This design was run with a modified .lib file in place of the original IHP SG13G2 PDK's. Gate delays, capacitances and power were changed (see the excerpt below), so these are not the results of the original IHP SG13G2. The PDK's .lef, .gds and wire RC files are unchanged.

## src/rtl/frac_clock_gen_pkg.sv

```systemverilog
// Shared types and defaults for the fractional clock generator.
// Holds the per-channel state encoding and the default parameter values.
package frac_clock_gen_pkg;

    typedef enum logic [1:0] {
        ST_OFF     = 2'd0,
        ST_ACQUIRE = 2'd1,
        ST_LOCKED  = 2'd2
    } chan_state_e;

    localparam int DEF_ACC_WIDTH   = 24;
    localparam int DEF_CHANNELS    = 2;
    localparam int DEF_LOCK_CYCLES = 16;

    function automatic int chan_bits(input int n);
        return (n > 1) ? $clog2(n) : 1;
    endfunction

endpackage

```

## src/rtl/frac_clock_gen_if.sv

```systemverilog
// Configuration write channel: valid/ready handshake carrying
// a target channel index and a new frequency word.
interface frac_clock_gen_if #(
    parameter int ACC_WIDTH = 24,
    parameter int CHAN_W    = 1
);
    logic                 CFG_VALID;
    logic                 CFG_READY;
    logic [CHAN_W-1:0]    CFG_CHAN;
    logic [ACC_WIDTH-1:0] CFG_INC;

    modport master (
        output CFG_VALID,
        output CFG_CHAN,
        output CFG_INC,
        input  CFG_READY
    );

    modport slave (
        input  CFG_VALID,
        input  CFG_CHAN,
        input  CFG_INC,
        output CFG_READY
    );
endinterface

```

## src/rtl/frac_clock_gen_nco_channel.sv

```systemverilog
// One NCO channel: phase accumulator, shadow word with pending flag,
// OFF/ACQUIRE/LOCKED state machine and lock counter.
module nco_channel
    import frac_clock_gen_pkg::*;
#(
    parameter int ACC_WIDTH   = DEF_ACC_WIDTH,
    parameter int LOCK_CYCLES = DEF_LOCK_CYCLES
) (
    input  logic                 i_clk,
    input  logic                 i_rst,
    input  logic                 i_enable,
    input  logic                 i_wr,
    input  logic [ACC_WIDTH-1:0] i_wr_inc,
    output logic                 o_pending,
    output logic                 o_clk,
    output logic                 o_tick,
    output logic                 o_lock
);

    localparam logic [7:0] LOCK_N = 8'(LOCK_CYCLES);

    logic [ACC_WIDTH-1:0] r_acc;
    logic [ACC_WIDTH-1:0] r_inc;
    logic [ACC_WIDTH-1:0] r_shadow;
    logic                 r_pending;
    logic                 r_tick;
    logic                 r_lock;
    logic [7:0]           r_lock_cnt;
    chan_state_e          r_state;

    logic [ACC_WIDTH:0]   w_sum;
    logic                 w_carry;
    logic [7:0]           w_cnt_next;

    assign w_sum      = {1'b0, r_acc} + {1'b0, r_inc};
    assign w_carry    = w_sum[ACC_WIDTH];
    assign w_cnt_next = r_lock_cnt + 8'd1;

    always_ff @(posedge i_clk) begin
        if (i_rst) begin
            r_acc      <= '0;
            r_inc      <= '0;
            r_shadow   <= '0;
            r_pending  <= 1'b0;
            r_tick     <= 1'b0;
            r_lock     <= 1'b0;
            r_lock_cnt <= '0;
            r_state    <= ST_OFF;
        end else begin
            r_tick <= 1'b0;
            // LOCK trails the state by one cycle so it rises after the tick
            r_lock <= (r_state == ST_LOCKED);
            if (!i_enable) begin
                r_state    <= ST_OFF;
                r_acc      <= '0;
                r_lock_cnt <= '0;
                r_lock     <= 1'b0;
                if (r_state == ST_OFF && r_pending) begin
                    r_inc     <= r_shadow;
                    r_pending <= 1'b0;
                end
            end else begin
                unique case (r_state)
                    ST_OFF: begin
                        if (r_pending) begin
                            r_inc     <= r_shadow;
                            r_pending <= 1'b0;
                        end else if (r_inc != '0) begin
                            r_state <= ST_ACQUIRE;
                        end
                    end
                    ST_ACQUIRE, ST_LOCKED: begin
                        r_acc  <= w_sum[ACC_WIDTH-1:0];
                        r_tick <= w_carry;
                        // new words only land on a wrap so the output never glitches
                        if (w_carry && r_pending) begin
                            r_inc      <= r_shadow;
                            r_pending  <= 1'b0;
                            r_lock_cnt <= '0;
                            r_lock     <= 1'b0;
                            if (r_shadow == '0) begin
                                r_state <= ST_OFF;
                                r_acc   <= '0;
                                r_tick  <= 1'b0;
                            end else begin
                                r_state <= ST_ACQUIRE;
                            end
                        end else if (w_carry && r_state == ST_ACQUIRE) begin
                            r_lock_cnt <= w_cnt_next;
                            if (w_cnt_next == LOCK_N) begin
                                r_state <= ST_LOCKED;
                            end
                        end
                    end
                    default: r_state <= ST_OFF;
                endcase
            end
            if (i_wr) begin
                r_shadow  <= i_wr_inc;
                r_pending <= 1'b1;
            end
        end
    end

    assign o_pending = r_pending;
    assign o_clk     = r_acc[ACC_WIDTH-1];
    assign o_tick    = r_tick;
    assign o_lock    = r_lock;

endmodule

```

## src/rtl/frac_clock_gen.sv

```systemverilog
// Multi-channel fractional clock generator: decodes configuration
// writes onto per-channel NCOs and collects their outputs.
module frac_clock_gen
    import frac_clock_gen_pkg::*;
#(
    parameter int ACC_WIDTH   = DEF_ACC_WIDTH,
    parameter int CHANNELS    = DEF_CHANNELS,
    parameter int LOCK_CYCLES = DEF_LOCK_CYCLES
) (
    input  logic                REFERENCECLK,
    input  logic                RESET,
    input  logic [CHANNELS-1:0] ENABLE,
    frac_clock_gen_if.slave     cfg,
    output logic [CHANNELS-1:0] PLLOUTCORE,
    output logic [CHANNELS-1:0] TICK,
    output logic [CHANNELS-1:0] LOCK
);

    localparam int CHAN_W = chan_bits(CHANNELS);

    logic [CHANNELS-1:0] w_sel;
    logic [CHANNELS-1:0] w_pending;
    logic [CHANNELS-1:0] w_wr;
    logic                w_ready;

    // out-of-range indices select nothing, so such writes are silently dropped
    assign w_ready       = ~|(w_sel & w_pending);
    assign cfg.CFG_READY = w_ready;

    for (genvar g = 0; g < CHANNELS; g++) begin : g_chan
        assign w_sel[g] = (cfg.CFG_CHAN == CHAN_W'(g));
        assign w_wr[g]  = cfg.CFG_VALID & w_ready & w_sel[g];

        nco_channel #(
            .ACC_WIDTH   (ACC_WIDTH),
            .LOCK_CYCLES (LOCK_CYCLES)
        ) u_chan (
            .i_clk     (REFERENCECLK),
            .i_rst     (RESET),
            .i_enable  (ENABLE[g]),
            .i_wr      (w_wr[g]),
            .i_wr_inc  (cfg.CFG_INC),
            .o_pending (w_pending[g]),
            .o_clk     (PLLOUTCORE[g]),
            .o_tick    (TICK[g]),
            .o_lock    (LOCK[g])
        );
    end

endmodule
```

## src/flat_wrapper.sv

```systemverilog
// flat-port wrapper written by rule: the top's interface ports become plain ports
module frac_clock_gen_flat import frac_clock_gen_pkg::*;
#(
    parameter int ACC_WIDTH   = DEF_ACC_WIDTH,
    parameter int CHANNELS    = DEF_CHANNELS,
    parameter int LOCK_CYCLES = DEF_LOCK_CYCLES
)
  (REFERENCECLK, RESET, ENABLE, PLLOUTCORE, TICK, LOCK, cfg_CFG_VALID, cfg_CFG_CHAN, cfg_CFG_INC, cfg_CFG_READY);
  frac_clock_gen_if #(.ACC_WIDTH(ACC_WIDTH)) cfg_i ();
  input  logic REFERENCECLK;
  input  logic RESET;
  input  logic [CHANNELS-1:0] ENABLE;
  output logic [CHANNELS-1:0] PLLOUTCORE;
  output logic [CHANNELS-1:0] TICK;
  output logic [CHANNELS-1:0] LOCK;
  input wire logic [$bits(cfg_i.CFG_VALID)-1:0] cfg_CFG_VALID;
  input wire logic [$bits(cfg_i.CFG_CHAN)-1:0] cfg_CFG_CHAN;
  input wire logic [$bits(cfg_i.CFG_INC)-1:0] cfg_CFG_INC;
  output wire logic [$bits(cfg_i.CFG_READY)-1:0] cfg_CFG_READY;
  assign cfg_i.CFG_VALID = cfg_CFG_VALID;
  assign cfg_i.CFG_CHAN = cfg_CFG_CHAN;
  assign cfg_i.CFG_INC = cfg_CFG_INC;
  assign cfg_CFG_READY = cfg_i.CFG_READY;
  frac_clock_gen #(.ACC_WIDTH(ACC_WIDTH), .CHANNELS(CHANNELS), .LOCK_CYCLES(LOCK_CYCLES)) u_core (.REFERENCECLK(REFERENCECLK), .RESET(RESET), .ENABLE(ENABLE), .cfg(cfg_i), .PLLOUTCORE(PLLOUTCORE), .TICK(TICK), .LOCK(LOCK));
endmodule
```

## config.mk

```make
export PLATFORM = ihp-sg13g2
export DESIGN_NAME = frac_clock_gen_flat
export DESIGN_NICKNAME = d
export VERILOG_FILES = /design/src/rtl/frac_clock_gen_pkg.sv /design/src/rtl/frac_clock_gen_if.sv /design/src/rtl/frac_clock_gen_nco_channel.sv /design/src/rtl/frac_clock_gen.sv /design/src/flat_wrapper.sv
export SDC_FILE = /design/constraint.sdc
export NUM_CORES = 1
export LEC_CHECK = 0
export BUFFER_PORTS_ARGS = -buffer_cell sg13g2_buf_2
export CAP_MARGIN = 10
export CELL_PAD_IN_SITES_DETAIL_PLACEMENT = 1
export CELL_PAD_IN_SITES_GLOBAL_PLACEMENT = 1
export CORE_MARGIN = 20
export CORE_UTILIZATION = 50
export CTS_BUF_LIST = sg13g2_buf_8
export DETAILED_ROUTE_END_ITERATION = 10
export GPL_TIMING_DRIVEN = 1
export HOLD_SLACK_MARGIN = 0.05
export LIB_FILES = /design/modified/sg13g2_stdcell_typ_1p20V_25C.lib
export PLACE_DENSITY = 0.87
export SETUP_SLACK_MARGIN = 0.05
export SYNTH_ARGS = -nofsm -noshare
export SYNTH_HDL_FRONTEND = slang
export SYNTH_HIERARCHICAL = 1
export SYNTH_SLANG_ARGS = --single-unit
```

## constraint.sdc

```tcl
create_clock -name REFERENCECLK -period 2 [get_ports REFERENCECLK]
set_clock_uncertainty 0.05 [all_clocks]
set_input_delay 0.4 -clock REFERENCECLK [delete_from_list [all_inputs] [get_ports REFERENCECLK]]
set_output_delay 0.4 -clock REFERENCECLK [all_outputs]
set_load 0.02 [all_outputs]
```

## ihp-sg13g2_excerpts/config.mk

```make
# Excerpt of ihp-sg13g2/config.mk
# The design's config.mk overrides what is set with ?=.
export DONT_USE_CELLS += \
sg13g2_lgcp_1 \
sg13g2_sighold \
sg13g2_slgcp_1 \
sg13g2_dfrbp_2
export MIN_ROUTING_LAYER    ?= Metal2
export MAX_ROUTING_LAYER    ?= Metal5
```

## ihp-sg13g2_excerpts/tech.lef

```lef
# Excerpt of ihp-sg13g2/lef/sg13g2_tech.lef
LAYER Metal1
  TYPE ROUTING ;
  DIRECTION HORIZONTAL ;
  PITCH 0.42 ;
  WIDTH 0.16 ;
END Metal1
LAYER Metal2
  TYPE ROUTING ;
  DIRECTION VERTICAL ;
  PITCH 0.48 ;
  WIDTH 0.20 ;
END Metal2
LAYER Metal3
  TYPE ROUTING ;
  DIRECTION HORIZONTAL ;
  PITCH 0.42 ;
  WIDTH 0.20 ;
END Metal3
LAYER Metal4
  TYPE ROUTING ;
  DIRECTION VERTICAL ;
  PITCH 0.48 ;
  WIDTH 0.20 ;
END Metal4
LAYER Metal5
  TYPE ROUTING ;
  DIRECTION HORIZONTAL ;
  PITCH 0.42 ;
  WIDTH 0.20 ;
END Metal5
# Excerpt of ihp-sg13g2/lef/sg13g2_stdcell.lef
SITE CoreSite
  CLASS CORE ;
  SIZE 0.48 BY 3.78 ;
END CoreSite
```

## ihp-sg13g2_excerpts/setRC.tcl

```tcl
# Excerpt of ihp-sg13g2/setRC.tcl
# kohm/um and pF/um, for estimates until the routed wires are extracted.
set_layer_rc -layer Metal2 -resistance 2.53519E-03 -capacitance 1.69121E-04
set_layer_rc -layer Metal3 -resistance 1.54329E-03 -capacitance 1.82832E-04
set_layer_rc -layer Metal4 -resistance 6.31424E-04 -capacitance 1.66454E-04
set_layer_rc -layer Metal5 -resistance 6.84051E-04 -capacitance 8.57431E-05
set_wire_rc -signal -resistance 2.07259E-03 -capacitance 1.73072E-04
set_wire_rc -clock -resistance 2.48603E-03 -capacitance 1.44812E-04
```

## ihp-sg13g2_excerpts/modified/cells.lib

```liberty
/* modified .lib: these are not the original PDK's values */
/* Excerpt of the modified library that the flow read. It holds, for a selection of cell families,
   the type with the most instances after synthesis of run 1. Some cells of the worst setup path
   after layout of run 1 are included. Delay tables are given for some arcs of that path, cut to the
   rows and columns near its slews and loads. Of an arc's conditions, only those that set its delay
   on the path are kept. The other tables are samples, cut to their first index points. Everything
   else is left out. */
/* /design/modified/sg13g2_stdcell_typ_1p20V_25C.lib (modified) */
library (sg13g2_stdcell_typ_1p20V_25C) {
  delay_model : table_lookup;
  capacitive_load_unit (1,pf);
  leakage_power_unit : "1pW";
  time_unit : "1ns";
  voltage_unit : "1V";
  nom_voltage : 1.2;
  power_lut_template (POWER_7x7ds1) {
    variable_1 : input_transition_time;
    variable_2 : total_output_net_capacitance;
  }
  lu_table_template (TIMING_DELAY_7x7ds1) {
    variable_1 : input_net_transition;
    variable_2 : total_output_net_capacitance;
  }
  power_lut_template (passive_POWER_7x1ds1) {
    variable_1 : input_transition_time;
  }
  cell (sg13g2_a21oi_1) {
    area : 9.072;
    cell_leakage_power : 133.938;
    pin (Y) {
      direction : "output";
      function : "!((A1*A2)+B1)";
      timing () {
        related_pin : "A2";
        timing_sense : negative_unate;
        timing_type : combinational;
        cell_rise (TIMING_DELAY_7x7ds1) {
          index_1 ("0.0186, 0.0966, 0.174");
          index_2 ("0.001, 0.0234, 0.039");
          values ( \
            "0.0412091, 0.139838, 0.207598", \
            "0.0623434, 0.164728, 0.232594", \
            "0.075102, 0.185607, 0.254126" \
          );
        }
      }
      internal_power () {
        related_pin : "B1";
        rise_power (POWER_7x7ds1) {
          index_1 ("0.0186, 0.0966");
          index_2 ("0.001, 0.0234");
          values ( \
            "0.00194021, 0.00232732", \
            "0.00188878, 0.00211201" \
          );
        }
      }
    }
    pin (A1) {
      direction : "input";
      capacitance : 0.00268239;
      rise_capacitance : 0.00265747;
      fall_capacitance : 0.00270731;
    }
    pin (A2) {
      direction : "input";
      capacitance : 0.00271405;
      rise_capacitance : 0.00275528;
      fall_capacitance : 0.00267281;
    }
    pin (B1) {
      direction : "input";
      capacitance : 0.00256168;
      rise_capacitance : 0.00262443;
      fall_capacitance : 0.00249893;
    }
  }
  cell (sg13g2_and2_1) {
    area : 9.072;
    cell_leakage_power : 229.809;
    pin (X) {
      direction : "output";
      function : "(A*B)";
      timing () {
        related_pin : "A";
        timing_sense : positive_unate;
        timing_type : combinational;
        cell_rise (TIMING_DELAY_7x7ds1) {
          index_1 ("0.0186, 0.0966");
          index_2 ("0.001, 0.0234, 0.039");
          values ( \
            "0.0417674, 0.0851017, 0.112635", \
            "0.0620469, 0.105994, 0.133479" \
          );
        }
      }
    }
    pin (A) {
      direction : "input";
      capacitance : 0.00251713;
      rise_capacitance : 0.00251893;
      fall_capacitance : 0.00251533;
    }
    pin (B) {
      direction : "input";
      capacitance : 0.00251076;
      rise_capacitance : 0.0025636;
      fall_capacitance : 0.00245791;
    }
  }
  cell (sg13g2_buf_1) {
    area : 7.2576;
    cell_leakage_power : 115.833;
    pin (X) {
      direction : "output";
      function : "A";
    }
    pin (A) {
      direction : "input";
      capacitance : 0.00194652;
      rise_capacitance : 0.00197175;
      fall_capacitance : 0.00192128;
    }
  }
  cell (sg13g2_buf_4) {
    area : 14.5152;
    pin (X) {
      direction : "output";
      function : "A";
      timing () {
        related_pin : "A";
        timing_sense : positive_unate;
        timing_type : combinational;
        cell_rise (TIMING_DELAY_7x7ds1) {
          index_1 ("0.0186, 0.0966, 0.174, 0.3294");
          index_2 ("0.001, 0.0936");
          values ( \
            "0.0736972, 0.152331", \
            "0.117064, 0.196928", \
            "0.147752, 0.230187", \
            "0.193457, 0.281473" \
          );
        }
      }
    }
    pin (A) {
      direction : "input";
      capacitance : 0.00318385;
      rise_capacitance : 0.00331891;
      fall_capacitance : 0.00304879;
    }
  }
  cell (sg13g2_dfrbpq_1) {
    area : 48.9888;
    cell_leakage_power : 525.831;
    pin (Q) {
      direction : "output";
      function : "IQ";
      timing () {
        related_pin : "CLK";
        timing_sense : non_unate;
        timing_type : rising_edge;
        cell_rise (TIMING_DELAY_7x7ds1) {
          index_1 ("0.0186, 0.0966, 0.174");
          index_2 ("0.001, 0.0234, 0.039, 0.0648");
          values ( \
            "0.131302, 0.186107, 0.222492, 0.282863", \
            "0.162862, 0.21815, 0.254633, 0.314703", \
            "0.184424, 0.23961, 0.276084, 0.336144" \
          );
        }
      }
    }
    pin (CLK) {
      direction : "input";
      capacitance : 0.00293586;
      rise_capacitance : 0.00314751;
      fall_capacitance : 0.00268893;
      internal_power () {
        rise_power (passive_POWER_7x1ds1) {
          index_1 ("0.0186, 0.0966, 0.174");
          values ( \
            "0.00706995, 0.00682272, 0.00683962" \
          );
        }
      }
    }
    pin (D) {
      direction : "input";
      capacitance : 0.0015048;
      rise_capacitance : 0.0014941;
      fall_capacitance : 0.0015155;
    }
    pin (RESET_B) {
      direction : "input";
      capacitance : 0.00539186;
      rise_capacitance : 0.00540239;
      fall_capacitance : 0.00538308;
    }
    ff (IQ,IQN) {
      clear : "RESET_B'";
      clocked_on : "CLK";
      next_state : "D";
    }
  }
  cell (sg13g2_inv_1) {
    area : 5.4432;
    cell_leakage_power : 73.7137;
    pin (Y) {
      direction : "output";
      function : "!(A)";
      timing () {
        related_pin : "A";
        timing_sense : negative_unate;
        timing_type : combinational;
        cell_rise (TIMING_DELAY_7x7ds1) {
          index_1 ("0.0186, 0.0966, 0.174");
          index_2 ("0.001, 0.0234");
          values ( \
            "0.0197421, 0.081501", \
            "0.0382401, 0.122284", \
            "0.0474809, 0.154589" \
          );
        }
      }
    }
    pin (A) {
      direction : "input";
      capacitance : 0.00212191;
      rise_capacitance : 0.00216021;
      fall_capacitance : 0.00208363;
    }
  }
  cell (sg13g2_mux2_1) {
    area : 18.144;
    cell_leakage_power : 465.581;
    pin (X) {
      direction : "output";
      function : "(!S*A0)+(S*A1)";
      timing () {
        related_pin : "S";
        timing_sense : negative_unate;
        timing_type : combinational;
        when : "(A0 * !A1)";
        cell_fall (TIMING_DELAY_7x7ds1) {
          index_1 ("0.0186, 0.0966, 0.174");
          index_2 ("0.001, 0.0234");
          values ( \
            "0.103955, 0.153513", \
            "0.128994, 0.178498", \
            "0.14495, 0.194365" \
          );
        }
      }
    }
    pin (A0) {
      direction : "input";
      capacitance : 0.00272494;
      rise_capacitance : 0.00276655;
      fall_capacitance : 0.00268332;
    }
    pin (A1) {
      direction : "input";
      capacitance : 0.00282692;
      rise_capacitance : 0.00286836;
      fall_capacitance : 0.00278547;
    }
    pin (S) {
      direction : "input";
      capacitance : 0.0049493;
      rise_capacitance : 0.00499466;
      fall_capacitance : 0.00490395;
    }
  }
  cell (sg13g2_nand2_1) {
    area : 7.2576;
    cell_leakage_power : 78.8082;
    pin (Y) {
      direction : "output";
      function : "!(A*B)";
      timing () {
        related_pin : "A";
        timing_sense : negative_unate;
        timing_type : combinational;
        cell_rise (TIMING_DELAY_7x7ds1) {
          index_1 ("0.0186, 0.0966, 0.174");
          index_2 ("0.001, 0.0234, 0.039");
          values ( \
            "0.0168113, 0.0642766, 0.096271", \
            "0.0323421, 0.0958396, 0.128975", \
            "0.0400927, 0.120848, 0.157941" \
          );
        }
      }
      internal_power () {
        related_pin : "B";
        rise_power (POWER_7x7ds1) {
          index_1 ("0.0186, 0.0966, 0.174");
          index_2 ("0.001, 0.0234, 0.039");
          values ( \
            "0.00170715, 0.00183627, 0.00181467", \
            "0.00157364, 0.00171714, 0.00172169", \
            "0.00167546, 0.00166317, 0.00169565" \
          );
        }
      }
    }
    pin (A) {
      direction : "input";
      capacitance : 0.00245304;
      rise_capacitance : 0.00248849;
      fall_capacitance : 0.00241759;
    }
    pin (B) {
      direction : "input";
      capacitance : 0.0025314;
      rise_capacitance : 0.00263163;
      fall_capacitance : 0.00243117;
    }
  }
  cell (sg13g2_nor2_1) {
    area : 7.2576;
    cell_leakage_power : 90.3866;
    pin (Y) {
      direction : "output";
      function : "!(A+B)";
    }
    pin (A) {
      direction : "input";
      capacitance : 0.00237173;
      rise_capacitance : 0.0023495;
      fall_capacitance : 0.00239396;
    }
    pin (B) {
      direction : "input";
      capacitance : 0.00227687;
      rise_capacitance : 0.00233436;
      fall_capacitance : 0.00221937;
    }
  }
  cell (sg13g2_nor3_2) {
    area : 16.3296;
    pin (Y) {
      direction : "output";
      function : "!(A+B+C)";
      timing () {
        related_pin : "C";
        timing_sense : negative_unate;
        timing_type : combinational;
        cell_fall (TIMING_DELAY_7x7ds1) {
          index_1 ("0.0186, 0.0966, 0.174");
          index_2 ("0.001, 0.0468");
          values ( \
            "0.0186284, 0.063783", \
            "0.0368819, 0.103242", \
            "0.046232, 0.132767" \
          );
        }
      }
    }
    pin (A) {
      direction : "input";
      capacitance : 0.00449256;
      rise_capacitance : 0.00444125;
      fall_capacitance : 0.00454387;
    }
    pin (B) {
      direction : "input";
      capacitance : 0.0044864;
      rise_capacitance : 0.00448512;
      fall_capacitance : 0.00448768;
    }
    pin (C) {
      direction : "input";
      capacitance : 0.00434604;
      rise_capacitance : 0.00447966;
      fall_capacitance : 0.00421242;
    }
  }
  cell (sg13g2_o21ai_1) {
    area : 9.072;
    cell_leakage_power : 195.026;
    pin (Y) {
      direction : "output";
      function : "!((A1+A2)*B1)";
      timing () {
        related_pin : "A1";
        timing_sense : negative_unate;
        timing_type : combinational;
        cell_rise (TIMING_DELAY_7x7ds1) {
          index_1 ("0.0186, 0.0966");
          index_2 ("0.001, 0.0234");
          values ( \
            "0.0568153, 0.190083", \
            "0.0810461, 0.217627" \
          );
        }
      }
    }
    pin (A1) {
      direction : "input";
      capacitance : 0.00310183;
      rise_capacitance : 0.00318705;
      fall_capacitance : 0.00301661;
    }
    pin (A2) {
      direction : "input";
      capacitance : 0.00307335;
      rise_capacitance : 0.00324534;
      fall_capacitance : 0.00290137;
    }
    pin (B1) {
      direction : "input";
      capacitance : 0.00295286;
      rise_capacitance : 0.00303565;
      fall_capacitance : 0.00287007;
    }
  }
  cell (sg13g2_or2_1) {
    area : 9.072;
    cell_leakage_power : 155.108;
    pin (X) {
      direction : "output";
      function : "(A+B)";
    }
    pin (A) {
      direction : "input";
      capacitance : 0.00222187;
      rise_capacitance : 0.00221337;
      fall_capacitance : 0.00223037;
    }
    pin (B) {
      direction : "input";
      capacitance : 0.00206741;
      rise_capacitance : 0.00211406;
      fall_capacitance : 0.00202074;
    }
  }
  cell (sg13g2_or4_2) {
    area : 16.3296;
    pin (X) {
      direction : "output";
      function : "(A+B+C+D)";
      timing () {
        related_pin : "A";
        timing_sense : positive_unate;
        timing_type : combinational;
        cell_fall (TIMING_DELAY_7x7ds1) {
          index_1 ("0.0186, 0.0966");
          index_2 ("0.001, 0.0468");
          values ( \
            "0.183046, 0.266257", \
            "0.203727, 0.286787" \
          );
        }
      }
    }
    pin (A) {
      direction : "input";
      capacitance : 0.00231113;
      rise_capacitance : 0.00232074;
      fall_capacitance : 0.00230151;
    }
    pin (B) {
      direction : "input";
      capacitance : 0.00224562;
      rise_capacitance : 0.00227452;
      fall_capacitance : 0.00221672;
    }
    pin (C) {
      direction : "input";
      capacitance : 0.00221715;
      rise_capacitance : 0.002261;
      fall_capacitance : 0.0021733;
    }
    pin (D) {
      direction : "input";
      capacitance : 0.00214025;
      rise_capacitance : 0.00223487;
      fall_capacitance : 0.00204565;
    }
  }
  cell (sg13g2_tiehi) {
    area : 7.2576;
    cell_leakage_power : 105.68;
    pin (L_HI) {
      direction : "output";
      function : "1";
    }
  }
  cell (sg13g2_xnor2_1) {
    area : 14.5152;
    cell_leakage_power : 389.534;
    pin (Y) {
      direction : "output";
      function : "!(A^B)";
      timing () {
        related_pin : "A";
        timing_sense : non_unate;
        timing_type : combinational;
        cell_rise (TIMING_DELAY_7x7ds1) {
          index_1 ("0.0186, 0.0966");
          index_2 ("0.001, 0.0234, 0.039");
          values ( \
            "0.0331816, 0.113713, 0.168572", \
            "0.0499821, 0.133336, 0.188416" \
          );
        }
      }
    }
    pin (A) {
      direction : "input";
      capacitance : 0.0059591;
      rise_capacitance : 0.00599428;
      fall_capacitance : 0.00592392;
    }
    pin (B) {
      direction : "input";
      capacitance : 0.00539361;
      rise_capacitance : 0.00541619;
      fall_capacitance : 0.00537103;
    }
  }
}
```

(results with the modified .lib)
# Cells and area after synthesis of run 1, for the excerpt's cell types
synth_cell_usage:
  columns: ["lib_cell", "n", "total_area_um2"]
  rows:
  - ["dfrbpq_1", 170, 8328.1]
  - ["nand2_1", 145, 1052.4]
  - ["a21oi_1", 127, 1152.1]
  - ["o21ai_1", 93, 843.7]
  - ["nor2_1", 91, 660.4]
  - ["buf_1", 80, 580.6]
  - ["mux2_1", 54, 979.8]
  - ["and2_1", 39, 353.8]
  - ["inv_1", 37, 201.4]
  - ["xnor2_1", 34, 493.5]
  - ["or2_1", 23, 208.7]
  - ["buf_4", 12, 174.2]
  - ["nor3_2", 4, 65.3]
  - ["tiehi", 2, 14.5]
  - ["or4_2", 1, 16.3]
  - ["other types (27)", 513, 6046.3]
  - ["all cells", 1425, 21171.1]

# Worst setup path after layout of run 1, arc by arc
# With extracted wires. A load is pins plus wire; the timer also models wire resistance, so a delay can differ from the table's value at that load.
layout_launch:
  path_type: "register -> register"
  launch_clock_arrival_ns: 0.3079
layout_path_arcs:
  columns: ["lib_cell", "arc", "edges", "wire_delay_in_ns", "input_transition_ns", "fanout", "load_pF", "arc_delay_ns", "out_arrival_ns"]
  rows:
  - ["dfrbpq_1", "CLK -> Q", "rise -> rise", 0.0000, 0.0347, 7, 0.0308, 0.2096, 0.5175]
  - ["nor2_1", "A -> Y", "rise -> fall", 0.0005, 0.1094, 2, 0.0075, 0.0645, 0.5825]
  - ["or4_2", "A -> X", "fall -> fall", 0.0000, 0.0417, 2, 0.0112, 0.2076, 0.7902]
  - ["nor4_2", "D -> Y", "fall -> rise", 0.0002, 0.0507, 2, 0.0093, 0.1040, 0.8944]
  - ["a221oi_1", "B1 -> Y", "rise -> fall", 0.0001, 0.1169, 2, 0.0117, 0.1012, 0.9956]
  - ["buf_2", "A -> X", "fall -> fall", 0.0002, 0.0957, 6, 0.0227, 0.1315, 1.1274]
  - ["a21oi_1", "A2 -> Y", "fall -> rise", 0.0002, 0.0500, 1, 0.0050, 0.0674, 1.1950]
  - ["nor3_2", "C -> Y", "rise -> fall", 0.0000, 0.0554, 4, 0.0154, 0.0446, 1.2396]
  - ["nor3_1", "B -> Y", "fall -> rise", 0.0001, 0.0434, 2, 0.0070, 0.1133, 1.3530]
  - ["nor2_1", "B -> Y", "rise -> fall", 0.0000, 0.1106, 4, 0.0189, 0.0931, 1.4461]
  - ["o21ai_1", "A1 -> Y", "fall -> rise", 0.0002, 0.0873, 1, 0.0032, 0.0916, 1.5379]
  - ["buf_2", "A -> X", "rise -> rise", 0.0000, 0.0638, 5, 0.0449, 0.1502, 1.6882]
  - ["buf_4", "A -> X", "rise -> rise", 0.0017, 0.1045, 5, 0.0349, 0.1494, 1.8392]
  - ["mux2_1", "S -> X", "rise -> fall", 0.0006, 0.0543, 1, 0.0104, 0.1362, 1.9760]
layout_capture:
  arrival_ns: 1.9762
  required_ns: 2.1602
  slack_ns: 0.1840

(results with the modified .lib)
==> flow_metrics.py, run 1 <==
metrics = {
    "status": {
        "status": "finished, violations left",
        "violations": "fanout limit",
    },
    "route": {
        "wl_per_cell_um": 28.3,
        "antenna_left": 0,
        "routed_wirelength_um": 46800,
        "drc_errors": 0,
        "viasPerCell": 6.44,
        "drt_iter0_markers": 617,
        "num_vias": 10660,
        "drt_pass1_iterations": 5,
    },
    "worst_setup_path": {
        "crit_path_max_fanout": 7,
        "path_class": "reg2reg",
        "crit_path_end_kind": "register",
        "r2r_setup_slack_ps": 180,
        "critical_path.slowest_cell": "dfrbpq_1",
        "max_stage_delay_ps": 210,
        "startpoint_type": "register",
        "crit_arrival_ps": 1980,
        "cp_cell_sequence": "nor2_1 -> or4_2 -> nor4_2 -> a221oi_1 -> buf_2 -> a21oi_1 -> nor3_2 -> nor3_1 -> nor2_1 -> o21ai_1 -> buf_2 -> buf_4 -> mux2_1",
        "cp.depth": 13,
        "crit_family": "simple AND/OR/NAND/NOR gates",
        "crit_buf_inv": 3,
        "rr_worst_depth": 13,
        "worstPathRequired_ps": 2160,
    },
    "floorplan": {
        "dieArea_um2": 60400,
        "die-width_um": 246,
        "taps": 0,
        "start_util": 0.514,
        "io_pins": 37,
        "core_um2": 41200,
        "die_height_um": 246,
        "row_count": 53,
    },
    "timing": {
        "hold_viol_final": 0,
        "maxSlewViolCount": 0,
        "rsz0062_at_grt": "yes",
        "post-route-period-util": 0.908,
        "drv_fanout": 1,
        "finalSetupViolCount": 0,
        "fmax_ghz": 0.551,
        "worstMarginPinSlew_ps": 353,
        "timing.final.crit_period_ps": 1820,
        "slew-limit-headroom": 0.859,
        "setup_ws_ps": 184,
        "holdWs_ps": 196,
        "fin_setup_tns_ps": 0,
    },
    "global_route": {
        "grt_pass1_wl_um": 74000,
        "grt_usage": 0.102,
        "overflow": 0,
        "grt_start_max_net_pins": 17,
        "antenna_found_initial": 0,
        "grt_pass1_vias": 10759,
    },
    "logic_synthesis": {
        "ys_warn_count": 6,
        "synth-seq-area-share": 0.393,
        "syn_avg_cell_area_um2": 14.9,
        "yosys.area.top_type": "dfrbpq_1",
        "synthTopCellsByArea": "dfrbpq_1 (39%), a21oi_1 (5.4%), nand2_1 (5.0%), mux2_1 (4.6%), o21ai_1 (4.0%)",
        "synth_flop_cell": "dfrbpq_1",
        "syn_inst": 1425,
        "ys_seq_elements": 170,
        "ys_types": 42,
        "synth_top_area_share": 0.393,
        "mappedNetlistArea_um2": 21200,
    },
    "placement": {
        "place_inst": 1592,
        "place_hpwl_um": 34800,
        "place_congestion": 0.496,
        "dp_slack_ps": 67.6,
        "portBuffers": 36,
    },
    "cells_and_area": {
        "area_delta_synth_final_pct": 8.82,
        "fin_cells": 1654,
        "n_fill_cell": 2903,
        "seqCellArea_um2": 8330,
        "drive_gt1_frac": 0.0840,
        "post-route-util": 0.560,
        "antenna_cells": 0,
        "fin_nets": 1676,
        "multi_input_area_um2": 10900,
    },
    "clock_network": {
        "htree_num_levels": 5,
        "cts.sinks": 170,
        "cts-root-buf": "buf_8",
        "clk_pin_slew_ps": 30,
        "numCtsBuffers": 49,
        "clockBufferDepth": 3,
        "ctsHoldBuffers": 0,
        "cts_tree": "built",
        "clock_latency_ps": 310,
    },
    "job": {
        "maxCapViolations": 0,
    },
    "min_path": {
        "hold_path_class": "in2reg",
        "worstHoldPathCells": 3,
    },
    "power": {
        "p_leak_nw": 1740,
        "ir_drop_mv": 6.03,
        "powerDensity_nw_per_um2": 266,
    },
}
[worst reg2reg max path: stages, from the launching register on]
cell      delay [ps]
dfrbpq_1         210
nor2_1            70
or4_2            210
nor4_2           100
a221oi_1         100
buf_2            130
a21oi_1           70
nor3_2            40
nor3_1           110
nor2_1            90
o21ai_1           90
buf_2            150
buf_4            150
mux2_1           140
[power breakdown]
group | total, mW | switching (mW) | internal (mW)
clock | 2.69 | 1.06 | 1.63
combinational | 0.396 | 0.276 | 0.119
sequential | 3.03 | 0.0409 | 2.99
[cell families (layout without fill, tap and decap cells)]
kind of cell / after synthesis / count (layout) / synth area share
buffers and inverters: 181 / 242 / 0.0920
xor gates and xnor gates: 63 / 63 / 0.0432
AOI/OAI and AO/OA: 290 / 290 / 0.136
muxes: 54 / 54 / 0.0463
DFF: 170 / 170 / 0.393
other: 2 / 170 / 0.000686
and+or+nand+nor: 665 / 665 / 0.289
[layout by cell type, fill, tap and decap left out, drive strengths merged, types with 29 or more instances in the layout]
master  instances
xnor2          34
inv            49
a22oi          30
nor3           59
xor2           29
nor4           45
nor2b          83
nor2           96
a21oi         128
and2           39
tiehi         170
o21ai          93
nand2b         42
dfrbpq        170
mux2           54
buf           193
nand3          51
nand2         146
[final timing paths]
kind                                                      start                                                  to
min reg2reg  u_core/g_chan[1].u_chan/r_lock_cnt[3]$_SDFFE_PP0P_  u_core/g_chan[1].u_chan/r_lock_cnt[3]$_SDFFE_PP0P_
min                                             cfg_CFG_INC[15]   u_core/g_chan[1].u_chan/r_shadow[15]$_SDFFE_PP0P_
max reg2reg       u_core/g_chan[1].u_chan/r_acc[7]$_SDFFE_PP0P_      u_core/g_chan[1].u_chan/r_inc[20]$_SDFFE_PP0P_
max               u_core/g_chan[1].u_chan/r_acc[7]$_SDFFE_PP0P_      u_core/g_chan[1].u_chan/r_inc[20]$_SDFFE_PP0P_
[sequential cells by signal (all words and copies together) (netlist names)]
name / cells
u_core/g_chan.u_chan/r_lock_cnt: 16
u_core/g_chan.u_chan/o_tick: 2
u_core/g_chan.u_chan/r_inc: 48
u_core/g_chan.u_chan/r_shadow: 48
u_core/g_chan.u_chan/r_state: 4
u_core/g_chan.u_chan/o_lock: 2
u_core/g_chan.u_chan/o_pending: 2
u_core/g_chan.u_chan/r_acc: 48
[cell usage after synthesis, types with 6 or more instances]
master      n
nand2_1   145
a21oi_1   127
and4_1      8
buf_1      80
or2_1      23
mux2_1     54
nor2b_1    62
or3_1       6
o21ai_1    93
nand4_1    21
nand3b_1   28
buf_4      12
nand2b_1   41
buf_8      23
nor3_1     55
buf_2      22
inv_1      37
or4_1      10
and2_1     39
a21o_1     18
a221oi_1   20
dfrbpq_1  170
nor2_1     91
nand3_1    51
a22oi_1    30
nor2b_2    21
xnor2_1    34
nor4_1     43
xor2_1     29
[area by class of cell]
type,count,area share
Timing Repair Buffer,144,0.0502
Inverter,39,0.00969
Clock inverter,10,0.00236
Multi-Input combinational cell,1072,0.473
Tie cell,170,0.0536
Sequential cell,170,0.362
Clock buffer,49,0.0502
[metal layers]
layer	GRT usage	wire length, um	share of wire	vias up
Metal1	-	-	-	5327
Metal2	0.271	25400	0.54	4999
Metal3	0.148	19300	0.41	330
Metal4	0.00273	2120	0.045	4
Metal5	0	4	0.000085	-
[what timing repair did]
action | in CTS | in global routing
gates resized for setup | 0 | 11
hold endpoints to repair | 0 | 0
pin swaps | 1 | 4
gates cloned | 0 | 0
endpoints found under the setup margin | 7 | 51
setup buffers | 1 | 2
[stage by stage]
step / area, um2 / total power [mW]
final: 23000 / 6.12
after global routing: 23000 / 6.34
after CTS: 23000 / 6.13
after detailed placement: 21800 / 3.43
after global placement: 21800 / 3.42
after floorplan: 22400 / 3.31
No activity file was read; power rests on OpenSTA's default activity.
==> run 2, diff against run 1 <==
--- a/config.mk
+++ b/config.mk
@@ -10,13 +10,13 @@
 export CELL_PAD_IN_SITES_DETAIL_PLACEMENT = 1
 export CELL_PAD_IN_SITES_GLOBAL_PLACEMENT = 1
 export CORE_MARGIN = 20
-export CORE_UTILIZATION = 50
+export CORE_UTILIZATION = 46
 export CTS_BUF_LIST = sg13g2_buf_8
 export DETAILED_ROUTE_END_ITERATION = 10
 export GPL_TIMING_DRIVEN = 1
 export HOLD_SLACK_MARGIN = 0.05
 export LIB_FILES = /design/modified/sg13g2_stdcell_typ_1p20V_25C.lib
-export PLACE_DENSITY = 0.87
+export PLACE_DENSITY = 0.84
 export SETUP_SLACK_MARGIN = 0.05
 export SYNTH_ARGS = -nofsm -noshare
 export SYNTH_HDL_FRONTEND = slang
==> constraint.sdc (replaced) <==
create_clock -name REFERENCECLK -period 1.54 [get_ports REFERENCECLK]
set_clock_uncertainty 0.05 [all_clocks]
set_input_delay 0.308 -clock REFERENCECLK [delete_from_list [all_inputs] [get_ports REFERENCECLK]]
set_output_delay 0.308 -clock REFERENCECLK [all_outputs]
set_load 0.02 [all_outputs]
(results with the modified .lib)
==> flow_metrics.py, run 2 (synthesized netlist as in run 1, its figures left out) <==
metrics = {
    "floorplan": {
        "io_pins": 37,
        "start_util": 0.467,
        "die_height_um": 255,
        "die-width_um": 255,
        "dieArea_um2": 64800,
        "taps": 0,
        "row_count": 56,
        "core_um2": 45300,
    },
    "cells_and_area": {
        "biggestRegsByFlops": "u_core/g_chan.u_chan/r_acc (48), u_core/g_chan.u_chan/r_inc (48), u_core/g_chan.u_chan/r_shadow (48)",
        "drive_gt1_frac": 0.147,
        "antenna_cells": 0,
        "mostFrequentLayoutCells": "buf_1 (251), tiehi (170), dfrbpq_1 (146), nand2_1 (143), a21oi_1 (110)",
        "fin_nets": 1883,
        "finish.instance_area_um2": 25700,
        "area_delta_synth_final_pct": 21.5,
        "final_common_cell": "buf_1",
    },
    "clock_network": {
        "ctsHoldBuffers": 0,
        "clock_latency_ps": 320,
        "clk_pin_slew_ps": 30,
        "htree_num_levels": 5,
        "cts_tree": "built",
        "cts-root-buf": "buf_8",
        "cts.sinks": 170,
        "numCtsBuffers": 49,
        "clockBufferDepth": 3,
    },
    "timing": {
        "fmax_ghz": 0.582,
        "maxSlewViolCount": 0,
        "timing.final.crit_period_ps": 1720,
        "finalSetupViolCount": 77,
        "hold_viol_final": 0,
        "setup_ws_ps": -177,
        "fin_setup_tns_ps": -8150,
        "holdWs_ps": 98.8,
        "drv_fanout": 1,
        "slew-limit-headroom": 0.820,
        "post-route-period-util": 1.11,
        "worstMarginPinSlew_ps": 450,
        "rsz0062_at_grt": "yes",
    },
    "global_route": {
        "grt_start_max_net_pins": 17,
        "grt_usage": 0.108,
        "grt_pass1_wl_um": 83100,
        "antenna_found_initial": 0,
        "overflow": 0,
        "grt_pass1_vias": 11720,
    },
    "route": {
        "wl_metal2_um": 32400,
        "viasPerCell": 6.60,
        "wl_metal3_um": 22700,
        "drt_pass1_iterations": 5,
        "drt_iter0_markers": 993,
        "antenna_left": 0,
        "routed_wirelength_um": 59700,
        "wl_per_cell_um": 32.1,
        "wl_metal4_um": 4460,
        "drc_errors": 0,
        "num_vias": 12277,
    },
    "job": {
        "maxCapViolations": 0,
    },
    "worst_setup_path": {
        "crit_path_max_fanout": 3,
        "crit_path_end_kind": "register",
        "worstPathRequired_ps": 1690,
        "path_class": "reg2reg",
        "crit_arrival_ps": 1870,
        "startpoint_type": "register",
    },
    "min_path": {
        "hold_path_class": "in2reg",
    },
    "status": {
        "status": "finished, violations left",
        "violations": "fanout limit, setup timing",
    },
    "placement": {
        "portBuffers": 36,
        "place_congestion": 0.496,
        "placed_area_um2": 23000,
        "place_hpwl_um": 37500,
        "dp_slack_ps": -288,
    },
    "power": {
        "powerDensity_nw_per_um2": 321,
        "p_leak_nw": 1880,
        "ir_drop_mv": 8.21,
    },
}
==> run 2: cell types whose count changed in the layout (fill, tap and decap cells not counted), moves of 20 or more <==
cell	delta
buf_2	+20
dfrbpq_1	-23
buf_1	+154
dfrbpq_2	+23
buf_8	+26
==> run 2: through the flow <==
| step | util | power [mW] | cells |
|---|---|---|---|
| finish | 0.567 | 8.25 | 1861 |
| global route | 0.567 | 8.51 | 1861 |
| floorplan | - | 4.29 | 1593 |
| detailed placement | 0.508 | 4.49 | 1759 |
| CTS | 0.549 | 8.03 | 1841 |
| global placement | 0.508 | 4.47 | 1759 |
==> run 2: per-layer routing <==
metal	vias to the layer above	share of wire	track usage
Metal2	5951	0.54	0.289
Metal4	6	0.075	0.00509
Metal5	-	0.0011	0
Metal1	5738	-	-
Metal3	582	0.38	0.154
==> run 2: layout make-up <==
class	count	area, um2
fillers	3186	19600
multi-input cells	1072	11300
flip-flops and latches	170	8370
repair buffers	351	3420
tie cells	170	1230
clock buffers	49	1160
inverters	39	223
clock inverters	10	54.4
==> run 2: path summary, 6_finish.rpt <==
kind / end / startpoint / slack (ps) / cells past startpoint
max reg2reg: u_core/g_chan[1].u_chan/r_acc[13]$_SDFFE_PP0P_ / u_core/g_chan[1].u_chan/r_inc[0]$_SDFFE_PP0P_ / -180 / 15
max: u_core/g_chan[1].u_chan/r_acc[13]$_SDFFE_PP0P_ / u_core/g_chan[1].u_chan/r_inc[0]$_SDFFE_PP0P_ / -180 / 15
min: u_core/g_chan[1].u_chan/r_shadow[8]$_SDFFE_PP0P_ / cfg_CFG_INC[8] / 100 / 3
min reg2reg: u_core/g_chan[0].u_chan/r_lock_cnt[7]$_SDFFE_PP0P_ / u_core/g_chan[0].u_chan/r_lock_cnt[7]$_SDFFE_PP0P_ / 200 / 2
==> run 2: timing repair <==
action                     CTS  global route
resized for setup           79           105
pin swaps                   44            78
setup buffers               24            23
cloned                       0             0
setup endpoints to repair  114           116
==> run 2: worst max-delay path, cell delays in order, from the launching register on <==
cell	delay [ps]
dfrbpq_2	160
a22oi_1	90
buf_1	100
buf_1	80
buf_1	90
buf_1	80
buf_1	90
o21ai_1	80
a22oi_1	150
nor4_2	80
nor4_2	150
a21oi_2	80
o21ai_1	110
xor2_1	90
a21oi_1	50
o21ai_1	70
==> run 2: power breakdown <==
| group | switching [mW] | total [mW] | internal, mW |
|---|---|---|---|
| Clock | 1.51 | 3.63 | 2.11 |
| Combinational | 0.443 | 0.693 | 0.250 |
| Sequential | 0.0451 | 3.93 | 3.89 |
| Total | 2.00 | 8.25 | 6.25 |
==> run 3, diff against run 2 <==
--- a/config.mk
+++ b/config.mk
@@ -5,12 +5,13 @@
 export SDC_FILE = /design/constraint.sdc
 export NUM_CORES = 1
 export LEC_CHECK = 0
+export ABC_AREA = 1
 export BUFFER_PORTS_ARGS = -buffer_cell sg13g2_buf_2
 export CAP_MARGIN = 10
 export CELL_PAD_IN_SITES_DETAIL_PLACEMENT = 1
 export CELL_PAD_IN_SITES_GLOBAL_PLACEMENT = 1
 export CORE_MARGIN = 20
-export CORE_UTILIZATION = 46
+export CORE_UTILIZATION = 45
 export CTS_BUF_LIST = sg13g2_buf_8
 export DETAILED_ROUTE_END_ITERATION = 10
 export GPL_TIMING_DRIVEN = 1
==> constraint.sdc (replaced) <==
create_clock -name REFERENCECLK -period 1.5 [get_ports REFERENCECLK]
set_clock_uncertainty 0.05 [all_clocks]
set_input_delay 0.3 -clock REFERENCECLK [delete_from_list [all_inputs] [get_ports REFERENCECLK]]
set_output_delay 0.3 -clock REFERENCECLK [all_outputs]
set_load 0.02 [all_outputs]
(results with the modified .lib)
==> flow_metrics.py, run 3 <==
metrics = {
    "logic_synthesis": {
        "ys_seq_elements": 170,
        "synth_top_area_share": 0.450,
        "ys_warn_count": 6,
        "yosys.area.top_type": "dfrbpq_1",
        "syn_avg_cell_area_um2": 14.0,
        "synthTopCellsByArea": "dfrbpq_1 (45%), nand2_1 (9.2%), a21oi_1 (6.8%), nand3_1 (5.9%), inv_1 (4.3%)",
        "mappedNetlistArea_um2": 18500,
        "yosysMostFrequentCell": "nand2_1",
        "synth-seq-area-share": 0.450,
        "ys_types": 32,
        "yosys-top-cells-count": "nand2_1 (235), dfrbpq_1 (170), inv_1 (146)",
        "synth_flop_cell": "dfrbpq_1",
        "syn_inst": 1325,
    },
    "route": {
        "viasPerCell": 6.57,
        "drt_pass1_iterations": 5,
        "wl_per_cell_um": 34.7,
        "routed_wirelength_um": 68600,
        "drt_iter0_markers": 1272,
        "num_vias": 13006,
        "drc_errors": 0,
        "antenna_left": 0,
    },
    "clock_network": {
        "cts-root-buf": "buf_8",
        "ctsHoldBuffers": 0,
        "numCtsBuffers": 49,
        "clock_latency_ps": 330,
        "clk_pin_slew_ps": 40,
        "cts_tree": "built",
        "htree_num_levels": 5,
        "clockBufferDepth": 3,
        "cts.sinks": 170,
    },
    "worst_setup_path": {
        "crit_family": "simple AND/OR/NAND/NOR gates",
        "reg2reg_to": "u_core/g_chan[1].u_chan/r_inc[11]$_SDFFE_PP0P_",
        "r2r_setup_slack_ps": -830,
        "crit_path_max_fanout": 8,
        "critical_path.slowest_cell": "dfrbpq_1",
        "crit_buf_inv": 3,
        "worstPathRequired_ps": 1680,
        "path_class": "reg2reg",
        "cp-endpoint": "u_core/g_chan[1].u_chan/r_inc[11]$_SDFFE_PP0P_",
        "crit_path_end_kind": "register",
        "cp.depth": 30,
        "startpoint_type": "register",
        "startpoint": "u_core/g_chan[1].u_chan/r_inc[1]$_SDFFE_PP0P_",
        "max_stage_delay_ps": 170,
        "rr_worst_depth": 30,
        "crit_arrival_ps": 2520,
        "r2r-start": "u_core/g_chan[1].u_chan/r_inc[1]$_SDFFE_PP0P_",
        "cp_common_cell": "nand2_2",
    },
    "global_route": {
        "grt_usage": 0.131,
        "overflow": 0,
        "grt_pass1_wl_um": 88800,
        "grt_pass1_vias": 12053,
        "antenna_found_initial": 0,
        "grt_start_max_net_pins": 17,
    },
    "floorplan": {
        "dieArea_um2": 59000,
        "io_pins": 37,
        "core_um2": 39800,
        "start_util": 0.465,
        "taps": 0,
        "row_count": 52,
        "die_height_um": 243,
        "die-width_um": 243,
    },
    "cells_and_area": {
        "area_delta_synth_final_pct": 35.0,
        "n_fill_cell": 2886,
        "fin_nets": 2001,
        "mostFrequentLayoutCells": "buf_1 (403), nand2_1 (175), tiehi (170), dfrbpq_1 (164), inv_1 (153)",
        "drive_gt1_frac": 0.197,
        "biggestRegsByFlops": "u_core/g_chan.u_chan/r_acc (48), u_core/g_chan.u_chan/r_inc (48), u_core/g_chan.u_chan/r_shadow (48)",
        "final_common_cell": "buf_1",
        "antenna_cells": 0,
        "fin_cells": 1979,
    },
    "placement": {
        "dp_slack_ps": -418,
        "place_congestion": 0.511,
        "place_inst": 1679,
        "place_hpwl_um": 30600,
        "portBuffers": 36,
    },
    "timing": {
        "worstMarginPinSlew_ps": 260,
        "hold_viol_final": 0,
        "fmax_ghz": 0.429,
        "finalSetupViolCount": 122,
        "setup_ws_ps": -833,
        "maxSlewViolCount": 0,
        "rsz0062_at_grt": "yes",
        "timing.final.crit_period_ps": 2330,
        "post-route-period-util": 1.56,
        "drv_fanout": 1,
        "slew-limit-headroom": 0.896,
        "holdWs_ps": 102,
    },
    "power": {
        "power.internal_mw": 7.25,
        "p_sw_frac": 0.332,
        "combPwrFrac": 0.236,
        "p_sw_mw": 3.60,
        "ir_drop_mv": 11.0,
        "powerDensity_nw_per_um2": 434,
        "p_leak_nw": 1240,
        "power.share.clock": 0.353,
        "p_seq_frac": 0.411,
    },
    "status": {
        "violations": "fanout limit, setup timing",
        "status": "finished, violations left",
    },
    "min_path": {
        "hold_path_class": "in2reg",
    },
    "job": {
        "maxCapViolations": 0,
    },
}
run 3: cell types whose count changed in the layout (fill, tap and decap cells not counted), moves of 25 or more:
cell and change:
nor3_1 -34, nand2_2 +78, and2_1 -31, nor2_2 +73, buf_1 +152, nand3_1 +69, a21oi_2 +43, o21ai_1 -32
nor2b_1 -54, nand2b_1 -25, nand2_1 +32, inv_1 +106, nand3b_1 -26, mux2_1 -54
run 3: logic make-up after synthesis:
group                  after synthesis  synth area share
other                                2          0.000784
AND/OR/NAND/NOR                    632             0.288
buffers and inverters              217            0.0866
XOR/XNOR                            48            0.0376
AO/OA/AOI/OAI                      256             0.137
flip-flops                         170             0.450
run 3: layout make-up:
class	count	area [um2]	share of cell area
Sequential cell	170	8340	0.333
Timing Repair Buffer	495	4270	0.171
Inverter	149	836	0.0334
Multi-Input combinational cell	936	9120	0.365
Clock buffer	49	1160	0.0462
Tie cell	170	1230	0.0493
Clock inverter	10	54.4	0.00218
run 3: how the worst min path moves through the flow:
stage	from	endpoint	slack, ps	cells after the start
CTS	RESET	u_core/g_chan[1].u_chan/o_pending$_SDFFE_PP0P_	90	2
global route	RESET	u_core/g_chan[1].u_chan/o_pending$_SDFFE_PP0P_	70	2
floorplan	u_core/g_chan[1].u_chan/r_lock_cnt[5]$_SDFFE_PP0P_	u_core/g_chan[1].u_chan/r_lock_cnt[5]$_SDFFE_PP0P_	160	2
detailed placement	u_core/g_chan[1].u_chan/r_lock_cnt[2]$_SDFFE_PP0P_	u_core/g_chan[1].u_chan/r_lock_cnt[2]$_SDFFE_PP0P_	180	2
finish	RESET	u_core/g_chan[1].u_chan/o_pending$_SDFFE_PP0P_	100	2
global placement	u_core/g_chan[1].u_chan/r_lock_cnt[5]$_SDFFE_PP0P_	u_core/g_chan[1].u_chan/r_lock_cnt[5]$_SDFFE_PP0P_	170	2
run 3: timing repair:
item,in CTS,in global routing
setup endpoints to repair,122,122
pin swaps,36,40
gates resized for setup,92,99
setup buffers,216,70
run 3: through the flow:
step / util / setup TNS (ps) / instance area, um2 / total power [mW]
6_report: 0.628 / -82700 / 25000 / 10.8
5_1_grt: 0.628 / -95830 / 25000 / 11.2
4_1_cts: 0.609 / -35060 / 24300 / 10.0
3_5_place_dp: 0.527 / -38760 / 21000 / 6.18
3_3_place_gp: 0.527 / -29330 / 21000 / 6.09
2_1_floorplan: - / -7270 / 19900 / 5.67
run 3: power groups by stage:
| stage | clock network [mW] | logic (mW) | registers, mW |
|---|---|---|---|
| 5_1_grt | 4.02 | 2.73 | 4.47 |
| 6_report | 3.83 | 2.56 | 4.45 |
| 3_5_place_dp | 0 | 1.75 | 4.44 |
| 4_1_cts | 3.60 | 2.04 | 4.41 |
| 2_1_floorplan | 0 | 1.33 | 4.34 |
| 3_3_place_gp | 0 | 1.66 | 4.42 |
run 3: worst reg2reg max path, delay by kind of cell (launching register included):
kind,cells,stage delay (ps)
and+or+nand+nor,26,1580
buffers and inverters,3,310
DFF,1,170
AOI/OAI and AO/OA,1,130
run 3: routing by layer:
| metal | wire length (um) | vias up | global-route usage |
|---|---|---|---|
| Metal3 | 24900 | 1169 | 0.170 |
| Metal2 | 34000 | 6254 | 0.361 |
| Metal5 | 136 | - | 0 |
| Metal1 | - | 5555 | - |
| Metal4 | 9640 | 28 | 0.0167 |
